===== src/rtl/tdc_spi_slave_emulator.sv =====
// SPI mode-1 slave emulating the TDC register interface.
// Oversamples the SPI pins on clk; opcode-first frames, data MSB first.
`timescale 1ns/1ps
module tdc_spi_slave_emulator #(
    parameter int DATA_BYTES = 4,
    parameter int ADDR_W     = 4
) (
    input  logic                    clk,
    input  logic                    reset_n,
    input  logic                    spi_clk,
    input  logic                    spi_csn,
    input  logic                    spi_mosi,
    output logic                    spi_miso,
    output logic                    spi_miso_oe,
    output logic                    wr_en,
    output logic [ADDR_W-1:0]       wr_addr,
    output logic [8*DATA_BYTES-1:0] wr_data,
    output logic                    rd_req,
    output logic [ADDR_W-1:0]       rd_addr,
    input  logic [8*DATA_BYTES-1:0] rd_data,
    output logic                    por_pulse,
    output logic                    init_pulse,
    output logic                    frame_err
);

    localparam int DW = 8 * DATA_BYTES;
    localparam logic [1:0] LAST_BYTE = 2'(DATA_BYTES - 1);
    localparam logic [7:0] AMASK = 8'((1 << ADDR_W) - 1);

    localparam logic [2:0] IDLE   = 3'd0;
    localparam logic [2:0] OPCODE = 3'd1;
    localparam logic [2:0] WDATA  = 3'd2;
    localparam logic [2:0] RDATA  = 3'd3;
    localparam logic [2:0] DRAIN  = 3'd4;

    logic [2:0]    sclk_s;
    logic [2:0]    csn_s;
    logic [1:0]    mosi_s;
    logic          sclk_rise;
    logic          sclk_fall;
    logic          csn_rise;
    logic          csn_fall;
    logic          mosi_bit;

    logic [2:0]    state;
    logic [2:0]    bit_cnt;
    logic [1:0]    byte_cnt;
    logic          op_done;
    logic          rd_req_d;
    logic [7:0]    opcode_sr;
    logic [DW-2:0] wr_sr;
    logic [DW-1:0] tx_sr;
    logic          is_wr;
    logic          is_rd;
    logic          last_bit;

    // Third flop of each chain is edge history, so events land 3 clk after the pin.
    always_ff @(posedge clk or negedge reset_n) begin
        if (!reset_n) begin
            sclk_s <= '0;
            csn_s  <= '0;
            mosi_s <= '0;
        end else begin
            sclk_s <= {sclk_s[1:0], spi_clk};
            csn_s  <= {csn_s[1:0], spi_csn};
            mosi_s <= {mosi_s[0], spi_mosi};
        end
    end

    assign sclk_rise = sclk_s[1] & ~sclk_s[2];
    assign sclk_fall = ~sclk_s[1] & sclk_s[2];
    assign csn_rise  = csn_s[1] & ~csn_s[2];
    assign csn_fall  = ~csn_s[1] & csn_s[2];
    assign mosi_bit  = mosi_s[1];

    assign is_wr    = (opcode_sr & ~AMASK) == 8'h80;
    assign is_rd    = (opcode_sr & ~AMASK) == 8'hB0;
    assign last_bit = (bit_cnt == 3'd7) && (byte_cnt == LAST_BYTE);

    always_ff @(posedge clk or negedge reset_n) begin
        if (!reset_n) begin
            state       <= IDLE;
            bit_cnt     <= '0;
            byte_cnt    <= '0;
            op_done     <= 1'b0;
            rd_req_d    <= 1'b0;
            opcode_sr   <= '0;
            wr_sr       <= '0;
            tx_sr       <= '0;
            spi_miso    <= 1'b0;
            spi_miso_oe <= 1'b0;
            wr_en       <= 1'b0;
            wr_addr     <= '0;
            wr_data     <= '0;
            rd_req      <= 1'b0;
            rd_addr     <= '0;
            por_pulse   <= 1'b0;
            init_pulse  <= 1'b0;
            frame_err   <= 1'b0;
        end else begin
            wr_en      <= 1'b0;
            rd_req     <= 1'b0;
            por_pulse  <= 1'b0;
            init_pulse <= 1'b0;
            frame_err  <= 1'b0;
            rd_req_d   <= rd_req;
            if (csn_rise) begin
                state       <= IDLE;
                spi_miso    <= 1'b0;
                spi_miso_oe <= 1'b0;
                op_done     <= 1'b0;
                bit_cnt     <= '0;
                byte_cnt    <= '0;
            end else begin
                case (state)
                    IDLE: begin
                        if (csn_fall) begin
                            state       <= OPCODE;
                            bit_cnt     <= '0;
                            byte_cnt    <= '0;
                            op_done     <= 1'b0;
                            spi_miso_oe <= 1'b1;
                            spi_miso    <= 1'b0;
                        end
                    end
                    OPCODE: begin
                        if (op_done) begin
                            op_done <= 1'b0;
                            unique case (1'b1)
                                is_wr: state <= WDATA;
                                is_rd: begin
                                    rd_req  <= 1'b1;
                                    rd_addr <= opcode_sr[ADDR_W-1:0];
                                    state   <= RDATA;
                                end
                                opcode_sr == 8'h50: begin
                                    por_pulse <= 1'b1;
                                    state     <= DRAIN;
                                end
                                opcode_sr == 8'h70: begin
                                    init_pulse <= 1'b1;
                                    state      <= DRAIN;
                                end
                                default: begin
                                    frame_err <= 1'b1;
                                    state     <= DRAIN;
                                end
                            endcase
                        end else if (sclk_fall) begin
                            opcode_sr <= {opcode_sr[6:0], mosi_bit};
                            bit_cnt   <= bit_cnt + 3'd1;
                            op_done   <= (bit_cnt == 3'd7);
                        end
                    end
                    WDATA: begin
                        if (sclk_fall) begin
                            wr_sr   <= {wr_sr[DW-3:0], mosi_bit};
                            bit_cnt <= bit_cnt + 3'd1;
                            if (last_bit) begin
                                wr_en   <= 1'b1;
                                wr_addr <= opcode_sr[ADDR_W-1:0];
                                wr_data <= {wr_sr, mosi_bit};
                                state   <= DRAIN;
                            end else if (bit_cnt == 3'd7) begin
                                byte_cnt <= byte_cnt + 2'd1;
                            end
                        end
                    end
                    RDATA: begin
                        // Register bank answers one clk after seeing rd_req.
                        if (rd_req_d) begin
                            tx_sr <= rd_data;
                        end else if (sclk_rise) begin
                            spi_miso <= tx_sr[DW-1];
                            tx_sr    <= {tx_sr[DW-2:0], 1'b0};
                        end
                        if (sclk_fall) begin
                            bit_cnt <= bit_cnt + 3'd1;
                            if (last_bit) begin
                                spi_miso <= 1'b0;
                                state    <= DRAIN;
                            end else if (bit_cnt == 3'd7) begin
                                byte_cnt <= byte_cnt + 2'd1;
                            end
                        end
                    end
                    DRAIN: spi_miso <= 1'b0;
                    default: state <= IDLE;
                endcase
            end
        end
    end

endmodule

===== config.mk =====
export PLATFORM = asap7
export DESIGN_NAME = tdc_spi_slave_emulator
export DESIGN_NICKNAME = d
export VERILOG_FILES = /design/src/rtl/tdc_spi_slave_emulator.sv
export SDC_FILE = /design/constraint.sdc
export NUM_CORES = 1
export LEC_CHECK = 0
export ABC_AREA = 0
export CAP_MARGIN = 20
export CORE_MARGIN = 1.2
export CORE_UTILIZATION = 65
export CORNER = WC
export CTS_CLUSTER_DIAMETER = 30
export DETAILED_ROUTE_END_ITERATION = 16
export DONT_BUFFER_PORTS = 1
export PLACE_DENSITY = 0.84
export SKIP_CTS_REPAIR_TIMING = 1
export SYNTH_ARGS = -nofsm -noshare
export SYNTH_HDL_FRONTEND = slang
export SYNTH_SLANG_ARGS = --single-unit

===== constraint.sdc =====
# times in ps, capacitances in fF
create_clock -name clk -period 860 [get_ports clk]
set_input_delay 86 -clock clk [delete_from_list [all_inputs] [get_ports clk]]
set_output_delay 86 -clock clk [all_outputs]
set_load 0.5 [all_outputs]

==> results of run 1 <==
==> cells by family (layout without fill, tap and decap cells) <==
family	count (synthesis)	after routing	share of synthesized area, %
other	1	136	0.0451
and+or+nand+nor	194	194	19.8
xor gates and xnor gates	1	1	0.165
AOI/OAI and AO/OA	176	176	20.1
DFF	136	136	53.2
buffers and inverters	109	151	6.81
==> layout make-up <==
cell class	count	area (um2)	share of cell area, %
Clock buffer	21	4.16	3.74
Sequential cell	136	51.6	46.3
Inverter	72	3.19	2.87
Clock inverter	11	1.43	1.28
Multi-Input combinational cell	371	38.8	34.8
Tap cell	88	2.57	2.31
Timing Repair Buffer	47	3.63	3.26
Tie cell	136	5.95	5.35
==> worst paths after layout <==
kind                                          to  slack (ps)
setup / recovery           tx_sr[16]$_DFFE_PN0P_         264
hold / removal             tx_sr[25]$_DFFE_PN0P_           6
setup reg to reg           tx_sr[16]$_DFFE_PN0P_         264
hold reg to reg              mosi_s[1]$_DFF_PN0_          61
max in group asynchronous    op_done$_DFFE_PN0P_         730
min in group clk            tx_sr[0]$_DFFE_PN0P_          10
==> synth_stat cells <==
cell                     instances  area, um2
AND2x2_ASAP7_75t_R              48       4.20
AND2x4_ASAP7_75t_R              30       4.37
AND3x1_ASAP7_75t_R              14       1.22
AND4x1_ASAP7_75t_R               6      0.612
AND5x1_ASAP7_75t_R               1      0.117
AO211x2_ASAP7_75t_R              1      0.233
AO21x1_ASAP7_75t_R              14       1.22
AO221x1_ASAP7_75t_R              2      0.292
AO222x2_ASAP7_75t_R              1      0.175
AO22x1_ASAP7_75t_R               2      0.262
AO32x1_ASAP7_75t_R               2      0.233
AOI21x1_ASAP7_75t_R             78       9.10
BUFx12f_ASAP7_75t_R              3      0.787
BUFx2_ASAP7_75t_R               28       2.04
BUFx3_ASAP7_75t_R                5      0.437
BUFx6f_ASAP7_75t_R               1      0.146
DFFASRHQNx1_ASAP7_75t_R        136       51.6
INVx1_ASAP7_75t_R               70       3.06
INVx2_ASAP7_75t_R                1     0.0583
INVx3_ASAP7_75t_R                1     0.0729
NAND2x1_ASAP7_75t_R             69       6.04
NAND3x1_ASAP7_75t_R              1      0.160
NOR2x1_ASAP7_75t_R               7      0.612
OA211x2_ASAP7_75t_R              4      0.467
OA21x2_ASAP7_75t_R              66       6.74
OA22x2_ASAP7_75t_R               1      0.146
OAI21x1_ASAP7_75t_R              5      0.583
OR2x2_ASAP7_75t_R                2      0.175
OR3x1_ASAP7_75t_R                6      0.525
OR3x4_ASAP7_75t_R                1      0.131
OR4x1_ASAP7_75t_R                4      0.408
OR4x2_ASAP7_75t_R                1      0.117
OR5x1_ASAP7_75t_R                4      0.467
TIEHIx1_ASAP7_75t_R              1     0.0437
XOR2x2_ASAP7_75t_R               1      0.160
==> per-stage QoR <==
step / setup slack [ps] / utilization [%] / power, uW
CTS: 272 / 74.9 / 371
global route: 246 / 77.1 / 388
detailed placement: 278 / 71.0 / 227
floorplan: 397 / - / 220
global placement: 293 / 71.0 / 224
finish: 264 / 77.1 / 376
==> layout by cell type, fill, tap and decap left out, drive strengths merged <==
cell type | synthesis | routed
AND2 | 78 | 78
AND3 | 14 | 14
AND4 | 6 | 6
AND5 | 1 | 1
AO21 | 14 | 14
AO211 | 1 | 1
AO22 | 2 | 2
AO221 | 2 | 2
AO222 | 1 | 1
AO32 | 2 | 2
AOI21 | 78 | 78
BUF | 37 | 68
CKINVDC | 0 | 2
DFFASRHQN | 136 | 136
INV | 72 | 81
NAND2 | 69 | 69
NAND3 | 1 | 1
NOR2 | 7 | 7
OA21 | 66 | 66
OA211 | 4 | 4
OA22 | 1 | 1
OAI21 | 5 | 5
OR2 | 2 | 2
OR3 | 7 | 7
OR4 | 5 | 5
OR5 | 4 | 4
TIEHI | 1 | 136
XOR2 | 1 | 1
==> power by group through the flow <==
stage | Clock (uW) | Sequential [uW] | Combinational, uW
after floorplan | 0 | 154 | 65.2
after global placement | 0 | 162 | 62.1
after detailed placement | 0 | 163 | 63.8
after CTS | 146 | 161 | 64.2
after global routing | 151 | 163 | 74.2
final | 145 | 161 | 70.2
==> registers in the layout, summed over array words and instances (netlist names), 2 cells and up <==
signal     flops
csn_s          3
state          3
bit_cnt        3
byte_cnt       2
mosi_s         2
sclk_s         3
tx_sr         32
opcode_sr      8
rd_addr        4
wr_data       32
wr_sr         31
wr_addr        4
==> per-layer routing <==
layer | global-route usage [%] | vias to the layer above | share of wire (%)
M1 | - | 2198 | -
M2 | 21.0 | 3304 | 35
M3 | 19.2 | 379 | 52
M4 | 3.09 | 70 | 9.5
M5 | 2.93 | 0 | 3.5
M6 | 0 | 0 | 0
M7 | 0 | - | 0
==> Implementation_results.wiki, run 1 <==
{| class="wikitable"
! Metric !! Value
|-
| Maximum vdd drop || 1.46 mV
|-
| Placement Cell Area || approximately 100 um2
|-
| RSZ-0062 raised after global routing || no
|-
| Startpoint kind of the worst setup timing path || flip-flop
|-
| Pin count of the biggest net entering global routing || 137
|-
| Clock Power Share || 38.6%
|-
| Wire length reported by the detailed router || approximately 1600 um
|-
| DP HPWL || ~1100 um
|-
| Mean cell area of the mapped netlist || 0.157 um2
|-
| Gate family responsible for the most delay along the worst path || buffers and inverters
|-
| Number of global-route vias before repair || approximately 5.3k
|-
| Setup Skew || approximately 15 ps
|-
| Slowest Stage Delay on Critical Path || 139 ps
|-
| Max Clock Freq || around 1700 MHz
|-
| Number of cells in the finished layout apart from fillers || 882
|-
| Cell area after layout || 111 um2
|-
| Wire length of the first global-routing pass || around 2600 um
|-
| Initial DRC Count || 184
|-
| Dpl cells || 808
|-
| Antenna cell count || 0
|-
| Worst-skew pair later-pin latency || 128 ps
|-
| Data arrival time at the worst-slack endpoint || 689 ps
|-
| Mapped Cells || slightly above 600
|-
| DRT M2 WL || 560 um
|-
| Hold crit path type || input port to asynchronous set/reset pin
|-
| Buffers added on ports || 0
|-
| Routed length per placed instance || 1.83 um
|-
| Pleak || about 1.3 uW
|-
| Cell at the root of the clock tree || BUFx4_ASAP7_75t_R
|-
| H-tree levels || 4
|-
| Required time at the endpoint of the critical path || 953 ps
|-
| Sink count of the clock tree || 136
|-
| M4 Routed Length || 153 um
|-
| Worst hold slack across all endpoints || 5.56 ps
|-
| Routed M3 length || 840 um
|-
| Worst path buffer plus inverter count || 2
|-
| R2r startpoint || state[2]$_DFFE_PN0P_
|-
| Vias per Instance || 6.75
|-
| Clock period minus final worst setup slack || 596 ps
|-
| Area of the core || around 140 um2
|-
| Element type at the critical path end || flip-flop
|-
| Crit share post-route || between 60% and 70%
|-
| Global router's overall resource usage || 9.41%
|-
| Post-synthesis register bit count || 136
|-
| Die Wd || about 15 um
|-
| Net count reported at finish || 818
|-
| Number of endpoints with negative hold slack in the final report || 0
|-
| Vertical extent of the die || 14.6 um
|-
| Start point of the critical path || state[2]$_DFFE_PN0P_
|-
| NetSw || 124 uW
|-
| Part of the Yosys area used for sequential elements || a little over half
|-
| CTS tree || built
|-
| Number of buffers created by CTS || 17
|-
| Initial core utilization || 67.2%
|-
| Number of placement rows || 44
|-
| Switching fraction of total power || between 30% and 40%
|-
| Maxcap violations || 0
|-
| Total power density per cell area || 3380 mW/mm2
|-
| Max-slew headroom || -4.04%
|-
| Share of final-layout standard cells stronger than drive strength 1 || 29.8%
|-
| FILL cells || 663
|-
| Total gr overflow || 0
|-
| Sequential power share || 42.8%
|-
| Power Internal || 251 uW
|-
| Standard cell with the maximum stage delay on the critical path || DFFASRHQNx1_ASAP7_75t_R
|-
| Number of logic stages on the critical path including buffering || 5
|-
| Total Negative Setup Slacks || 0 ps
|-
| Worst R2R Path Depth || 5
|-
| Netlist cell types || 35
|-
| Power share of the combinational group || approximately a fifth
|-
| Status || finished with violations
|-
| Antenna-violating nets left || 0
|-
| Synthesis-to-layout area growth || 14.7%
|-
| Register clock-pin slew on the reported worst setup and hold paths || 23 ps
|-
| Final GP Congestion || 0.553
|-
| Final Slew Violations || 24
|-
| Router iterations before antenna repair || 3
|-
| Setup Crit Path Kind || flip-flop to flip-flop
|-
| Io pins || 84
|-
| Cells traversed along the worst timing path || INVx1, AO211x2, OR3x1, BUFx5, OA21x2
|-
| Worst Tran Pin Value || 333 ps
|-
| Maximum fanout encountered on the critical timing path || 46
|-
| Total number of vias || 5951
|-
| Cell area after synthesis || around 97 um2
|-
| Longest Clk Path Bufs || 2
|-
| Failing checks || max-slew violations
|-
| Ys Warns || 1
|-
| Full die area || 214 um2
|-
| Final setup fails || 0
|-
| Number of DRC violations after detailed routing || 0
|}
Power figures use the tool's default switching activity.
==> run 2: changes to the inputs <==
--- a/config.mk
+++ b/config.mk
@@ -8,12 +8,12 @@
 export ABC_AREA = 0
 export CAP_MARGIN = 20
 export CORE_MARGIN = 1.2
-export CORE_UTILIZATION = 65
+export CORE_UTILIZATION = 63
 export CORNER = WC
 export CTS_CLUSTER_DIAMETER = 30
 export DETAILED_ROUTE_END_ITERATION = 16
 export DONT_BUFFER_PORTS = 1
-export PLACE_DENSITY = 0.84
+export PLACE_DENSITY = 0.81
 export SKIP_CTS_REPAIR_TIMING = 1
 export SYNTH_ARGS = -nofsm -noshare
 export SYNTH_HDL_FRONTEND = slang
==> constraint.sdc (replaced) <==
# times in ps, capacitances in fF
create_clock -name clk -period 620 [get_ports clk]
set_input_delay 62 -clock clk [delete_from_list [all_inputs] [get_ports clk]]
set_output_delay 62 -clock clk [all_outputs]
set_load 0.5 [all_outputs]
==> run 2 against run 1 <==
The flow finishes with violations (negative hold slack, max-slew violations). Sequential share of layout area fell by 0.42 points. Final cell count is 1.9% higher. Non-clock buffer count up 15. Design area rose by 0.92%. Utilization is 2.0 points lower. Register-to-register slack worse by 180 ps. Count of clock-buffer cells in the layout up 1. Largest cell class unchanged.
==> Implementation_results.wiki, run 2 (synthesized netlist as in run 1, its figures left out) <==
{| class="wikitable"
! Metric !! Value
|-
| Maximum vdd drop || 1.98 mV (+35%)
|-
| Gate family responsible for the most delay along the worst path || simple AND/OR/NAND/NOR gates
|-
| Router iterations before antenna repair || 4 (+1)
|-
| Failing checks || negative hold slack, max-slew violations
|-
| Element type at the critical path end || flip-flop
|-
| Hold crit path type || input port to asynchronous set/reset pin
|-
| Standard cell with the maximum stage delay on the critical path || OR3x4_ASAP7_75t_R
|-
| Crit share post-route || 86.1% (+17 points)
|-
| Pin count of the biggest net entering global routing || 137 (unchanged)
|-
| Antenna-violating nets left || 0 (unchanged)
|-
| Net count reported at finish || 833 (+1.8%)
|-
| Maxcap violations || 0 (unchanged)
|-
| Cells traversed along the worst timing path || OR2x2, OR5x1, OR3x4, AND2x4, AOI21x1
|-
| Maximum fanout encountered on the critical timing path || 36 (-22%)
|-
| Number of global-route vias before repair || 5441 (+2.3%)
|-
| FILL cells || 706 (+6.5%)
|-
| Longest Clk Path Bufs || 2 (unchanged)
|-
| Area of the core || 150 um2 (+3.6%)
|-
| Largest registers || tx_sr: 32 flops, wr_data: 32 flops, wr_sr: 31 flops
|-
| DRT M2 WL || 561 um (+0.18%)
|-
| Initial DRC Count || 184 (unchanged)
|-
| Worst-skew pair later-pin latency || 123 ps (-5 ps)
|-
| Highest-count cells in the layout ignoring fill and taps || 136 x DFFASRHQNx1_ASAP7_75t_R, 136 x TIEHIx1_ASAP7_75t_R, 78 x AOI21x1_ASAP7_75t_R
|-
| Buffers added on ports || 0 (unchanged)
|-
| Final GP Congestion || 0.562 (+1.6%)
|-
| Highest layer used for signal routing || M5
|-
| Routed length per placed instance || 1.83 um (about the same)
|-
| Setup Crit Path Kind || flip-flop to flip-flop
|-
| Worst hold slack across all endpoints || -19.4 ps (-25.0 ps)
|-
| Total gr overflow || 0 (unchanged)
|-
| Wire length of the first global-routing pass || 2640 um (+2.0%)
|-
| RSZ-0062 raised after global routing || no
|-
| Sink count of the clock tree || 136 (unchanged)
|-
| H-tree levels || 4 (unchanged)
|-
| Required time at the endpoint of the critical path || 706 ps (-248 ps)
|-
| Cell at the root of the clock tree || BUFx4_ASAP7_75t_R
|-
| Start point of the critical path || bit_cnt[0]$_DFFE_PN0P_
|-
| Io pins || 84 (unchanged)
|-
| Total Negative Setup Slacks || 0 ps (unchanged)
|-
| M4 Routed Length || 157 um (+2.6%)
|-
| Die Wd || 14.8 um (+1.3%)
|-
| Number of placement rows || 45 (+2.3%)
|-
| Startpoint kind of the worst setup timing path || flip-flop
|-
| Number of DRC violations after detailed routing || 0 (unchanged)
|-
| Worst reg2reg setup slack || 86 ps (-178 ps)
|-
| Total power density per cell area || 4740 mW/mm2 (+40%)
|-
| Wire length reported by the detailed router || 1640 um (+2.0%)
|-
| Total number of vias || 6124 (+2.9%)
|-
| Data arrival time at the worst-slack endpoint || 619 ps (-69 ps)
|-
| Register clock-pin slew on the reported worst setup and hold paths || 24 ps (about the same)
|-
| Vias per Instance || 6.81 (+0.96%)
|-
| R2r startpoint || bit_cnt[0]$_DFFE_PN0P_
|-
| Setup Skew || 8.12 ps (-6.48 ps)
|-
| Share of final-layout standard cells stronger than drive strength 1 || 31.1% (+1.3 points)
|-
| Initial core utilization || 64.8% (-2.4 points)
|-
| Pleak || 1.32 uW (+2.7%)
|-
| Full die area || 219 um2 (+2.6%)
|-
| DP HPWL || 1100 um (+0.10%)
|-
| Status || finished with violations
|-
| Final setup fails || 0 (unchanged)
|-
| Cell area after layout || 112 um2 (+0.92%)
|-
| Vertical extent of the die || 14.8 um (+1.3%)
|-
| Number of endpoints with negative hold slack in the final report || 3 (+3)
|-
| Clock period minus final worst setup slack || 534 ps (-61.9 ps)
|-
| Worst R2R Path Depth || 5 (unchanged)
|-
| Max-slew headroom || -16.4% (-12 points)
|-
| Final Slew Violations || 69 (+190%)
|-
| Routed M3 length || 856 um (+1.9%)
|-
| Slowest Stage Delay on Critical Path || 131 ps (-8 ps)
|-
| Global router's overall resource usage || 9.32% (-0.088 points)
|-
| Placement Cell Area || 103 um2 (+0.36%)
|-
| CTS tree || built
|-
| Max Clock Freq || 1870 MHz (+12%)
|-
| Worst Tran Pin Value || 373 ps (+39.7 ps)
|-
| Synthesis-to-layout area growth || 15.8%
|-
| RR Endpoint || wr_data[26]$_DFFE_PN0P_
|-
| Antenna cell count || 0 (unchanged)
|-
| Worst path buffer plus inverter count || 0 (-2)
|-
| Number of buffers created by CTS || 17 (unchanged)
|}
## run 2: cell types whose count changed in the layout (fill, tap and decap cells not counted), sizes merged
| cell | before | now |
|---|---|---|
| BUF | 68 | 84 |
| CKINVDC | 2 | 0 |
| INV | 81 | 82 |
## run 2: per-stage QoR
stage	hold slack (ps)	cells	worst slack [ps]	util, %	total power [uW]
after floorplan	33.8	752	157	-	304
after CTS	-95.3	845	101	72.3	522
after global placement	37.2	813	118	68.8	311
after global routing	-5.29	899	87.1	75.0	548
after detailed placement	37.4	813	104	68.8	315
final	-19.4	899	86.2	75.0	532
## run 2: layout make-up
cell class	count	area, um2	area share, %
sequential	136	51.6	45.9
multi-input combinational	371	38.8	34.5
tie	136	5.95	5.30
timing repair buffer	62	4.81	4.29
clock buffer	22	4.39	3.91
inverter	72	3.19	2.84
tap	90	2.62	2.34
clock inverter	10	0.977	0.870
## run 2: metal layers
metal | up-vias | global-route usage (%)
M6 | 0 | 0
M7 | - | 0
M2 | 3418 | 21.0
M1 | 2228 | -
M4 | 81 | 2.72
M3 | 397 | 18.7
M5 | 0 | 3.40
## run 2: how the worst max path moves through the flow
stage	endpoint	slack [ps]	cells after the start
2_1_floorplan	wr_addr[0]$_DFFE_PN0P_	157	6
3_3_place_gp	wr_data[1]$_DFFE_PN0P_	118	5
3_5_place_dp	wr_data[3]$_DFFE_PN0P_	104	5
4_1_cts	wr_data[19]$_DFFE_PN0P_	101	5
5_1_grt	wr_data[18]$_DFFE_PN0P_	87	5
6_report	wr_data[26]$_DFFE_PN0P_	86	5
## run 2: worst register-to-register path, stage by stage, from the launching register on
cell                     delay (ps)
DFFASRHQNx1_ASAP7_75t_R         118
OR2x2_ASAP7_75t_R                50
OR5x1_ASAP7_75t_R                92
OR3x4_ASAP7_75t_R               131
AND2x4_ASAP7_75t_R               85
AOI21x1_ASAP7_75t_R              19
## run 2: report_power, final
part	internal (uW)	switching [uW]	total [uW]	leakage, uW
sequential	180	40.9	221	0.259
clock	123	85.1	208	0.107
combinational	53.1	49.1	103	0.950
total	356	175	532	1.32
==> run 3: changes to the inputs <==
--- a/config.mk
+++ b/config.mk
@@ -10,7 +10,6 @@
 export CORE_MARGIN = 1.2
 export CORE_UTILIZATION = 63
 export CORNER = WC
-export CTS_CLUSTER_DIAMETER = 30
 export DETAILED_ROUTE_END_ITERATION = 16
 export DONT_BUFFER_PORTS = 1
 export PLACE_DENSITY = 0.81
==> constraint.sdc (replaced) <==
# times in ps, capacitances in fF
create_clock -name clk -period 510 [get_ports clk]
set_input_delay 51 -clock clk [delete_from_list [all_inputs] [get_ports clk]]
set_output_delay 51 -clock clk [all_outputs]
set_load 0.5 [all_outputs]
==> run 3 against run 2 <==
The run ends with negative hold slack unresolved. Non-clock buffer count grew 35. Register-to-register slack lost 60 ps. Worst hold slack gained 4.3 ps. Final cell count grew 4.0%. Fmax grew 10%. Clock power grew 17%. First-iteration DRC count grew 17%. Total power grew 22%. Utilization grew 1.7 points. Die area is the same. Design area grew 2.3%. Sequential power grew 20%.
==> Implementation_results.wiki, run 3 (synthesized netlist as in run 1, its figures left out) <==
{| class="wikitable"
! Metric !! Value
|-
| DP HPWL || 1110 um (+0.75%)
|-
| Maxcap violations || 0 (unchanged)
|-
| Die Wd || 14.8 um (unchanged)
|-
| Io pins || 84 (unchanged)
|-
| Number of cells in the finished layout apart from fillers || 935 (+4.0%)
|-
| Highest-count cells in the layout ignoring fill and taps || 136 x DFFASRHQNx1_ASAP7_75t_R, 136 x TIEHIx1_ASAP7_75t_R, 94 x BUFx2_ASAP7_75t_R
|-
| Maximum fanout encountered on the critical timing path || 18 (-50%)
|-
| Setup Skew || 8.71 ps (+0.588 ps)
|-
| Register clock-pin slew on the reported worst setup and hold paths || 21 ps (-2 ps)
|-
| CTS tree || built
|-
| Global router's overall resource usage || 9.40% (+0.084 points)
|-
| Clock period minus final worst setup slack || 484 ps (-49.7 ps)
|-
| Routed length per placed instance || 1.81 um (-0.87%)
|-
| Full die area || 219 um2 (unchanged)
|-
| Slowest Stage Delay on Critical Path || 117 ps (-15 ps)
|-
| Routed M3 length || 895 um (+4.6%)
|-
| Final GP Congestion || 0.561 (-0.21%)
|-
| Vias per Instance || 6.63 (-2.7%)
|-
| Wire length of the first global-routing pass || 2660 um (+0.72%)
|-
| Share of final-layout standard cells stronger than drive strength 1 || 34.1% (+2.9 points)
|-
| Worst-skew pair later-pin latency || 123 ps (about the same)
|-
| Max-slew headroom || 0.502% (+17 points)
|-
| Element type at the critical path end || flip-flop
|-
| Status || finished with violations
|-
| Wire length reported by the detailed router || 1690 um (+3.1%)
|-
| Synthesis-to-layout area growth || 18.4%
|-
| Area of the core || 150 um2 (unchanged)
|-
| Number of placement rows || 45 (unchanged)
|-
| Total Negative Setup Slacks || 0 ps (unchanged)
|-
| Area taken by flip-flops and latches || 51.6 um2 (unchanged)
|-
| Area of combinational cells with multiple inputs || 38.9 um2 (+0.26%)
|-
| Number of buffers created by CTS || 17 (unchanged)
|-
| Total number of vias || 6196 (+1.2%)
|-
| Crit share post-route || 94.9% (+8.8 points)
|-
| Number of endpoints with negative hold slack in the final report || 9 (+6)
|-
| Dpl cells || 822 (+1.1%)
|-
| Cells traversed along the worst timing path || OR2x2, OR5x1, OR3x4, AND2x4, AOI21x1
|-
| Antenna cell count || 0 (unchanged)
|-
| Vertical extent of the die || 14.8 um (unchanged)
|-
| Initial core utilization || 64.8% (unchanged)
|-
| Standard cell with the maximum stage delay on the critical path || OR3x4_ASAP7_75t_R
|-
| RSZ-0062 raised after global routing || no
|-
| Number of DRC violations after detailed routing || 0 (unchanged)
|-
| Buffers added on ports || 0 (unchanged)
|-
| Data arrival time at the worst-slack endpoint || 568 ps (-51 ps)
|-
| Final setup fails || 0 (unchanged)
|-
| Worst hold slack across all endpoints || -15.1 ps (+4.32 ps)
|-
| Largest registers || tx_sr: 32 flops, wr_data: 32 flops, wr_sr: 31 flops
|-
| Hold crit path type || input port to asynchronous set/reset pin
|-
| Pleak || 1.38 uW (+4.9%)
|-
| Total power density per cell area || 5630 mW/mm2 (+19%)
|-
| Setup slack of the critical path after layout || 25.8 ps (-60.3 ps)
|-
| Net count reported at finish || 869 (+4.3%)
|-
| Sink count of the clock tree || 136 (unchanged)
|-
| Router iterations before antenna repair || 4 (unchanged)
|-
| Required time at the endpoint of the critical path || 594 ps (-111 ps)
|-
| FILL cells || 655 (-7.2%)
|-
| Final core occ || 76.8% (+1.7 points)
|-
| H-tree levels || 4 (unchanged)
|-
| Max Clock Freq || 2070 MHz (+10%)
|-
| Total gr overflow || 0 (unchanged)
|-
| Cell at the root of the clock tree || BUFx4_ASAP7_75t_R
|-
| Worst Tran Pin Value || 318 ps (-54.2 ps)
|-
| Longest Clk Path Bufs || 2 (unchanged)
|-
| Setup Crit Path Kind || flip-flop to flip-flop
|-
| Pin count of the biggest net entering global routing || 137 (unchanged)
|-
| Failing checks || negative hold slack
|-
| DRT M2 WL || 560 um (-0.18%)
|-
| Final Slew Violations || 0 (-100%)
|-
| Initial DRC Count || 216 (+17%)
|-
| Pre-CTS setup slack || 18.2 ps (-86.1 ps)
|-
| M4 Routed Length || 178 um (+13%)
|-
| Maximum vdd drop || 2.17 mV (+9.6%)
|-
| Number of global-route vias before repair || 5487 (+0.85%)
|-
| Startpoint kind of the worst setup timing path || flip-flop
|-
| Antenna-violating nets left || 0 (unchanged)
|}
[run 3: cell types whose count changed in the layout (fill, tap and decap cells not counted), sizes merged]
| cell | change |
|---|---|
| OR3 | +1 |
| INV | -5 |
| BUF | +40 |
[run 3: power by group]
part,switching [uW],leakage [uW],internal [uW]
Combinational,64.2,1.02,71.1
Sequential,46.8,0.259,219
Clock,91.6,0.102,153
[run 3: path summary, 6_finish.rpt]
kind,start,end,slack [ps],cells after the start
max reg2reg,byte_cnt[1]$_DFFE_PN0P_,wr_data[15]$_DFFE_PN0P_,26,5
max in group asynchronous,reset_n,tx_sr[26]$_DFFE_PN0P_,408,3
max,byte_cnt[1]$_DFFE_PN0P_,wr_data[15]$_DFFE_PN0P_,26,5
min,reset_n,tx_sr[23]$_DFFE_PN0P_,-15,2
min reg2reg,csn_s[0]$_DFF_PN0_,csn_s[1]$_DFF_PN0_,65,1
min in group clk,spi_csn,csn_s[0]$_DFF_PN0_,8,4
[run 3: area by class of cell]
type	count	area share [%]
clock buffers	27	4.20
clock inverters	5	0.317
inverters	72	2.78
multi-input cells	372	33.9
flip-flops and latches	136	44.9
well taps	90	2.29
tie cells	136	5.18
repair buffers	97	6.48
[run 3: per-layer routing]
layer | vias up | track usage, % | part of all wire [%]
M7 | - | 0 | 0
M6 | 0 | 0 | 0.059
M5 | 2 | 3.51 | 3.4
M4 | 70 | 2.63 | 11
M3 | 408 | 18.6 | 53
M2 | 3414 | 21.5 | 33
M1 | 2302 | - | -
[run 3: critical path: cells and delay by family, from the launching register on]
kind | cells | cell delay (ps)
AND/OR/NAND/NOR | 4 | 315
flip-flops | 1 | 99
AO/OA/AOI/OAI | 1 | 19
[run 3: through the flow]
| step | area [um2] | hold slack [ps] | power [uW] |
|---|---|---|---|
| 2_1_floorplan | 103 | 22.8 | 370 |
| 3_3_place_gp | 104 | 26.1 | 381 |
| 3_5_place_dp | 104 | 26.8 | 385 |
| 4_1_cts | 109 | -104 | 629 |
| 5_1_grt | 115 | -9.50 | 667 |
| 6_report | 115 | -15.1 | 647 |
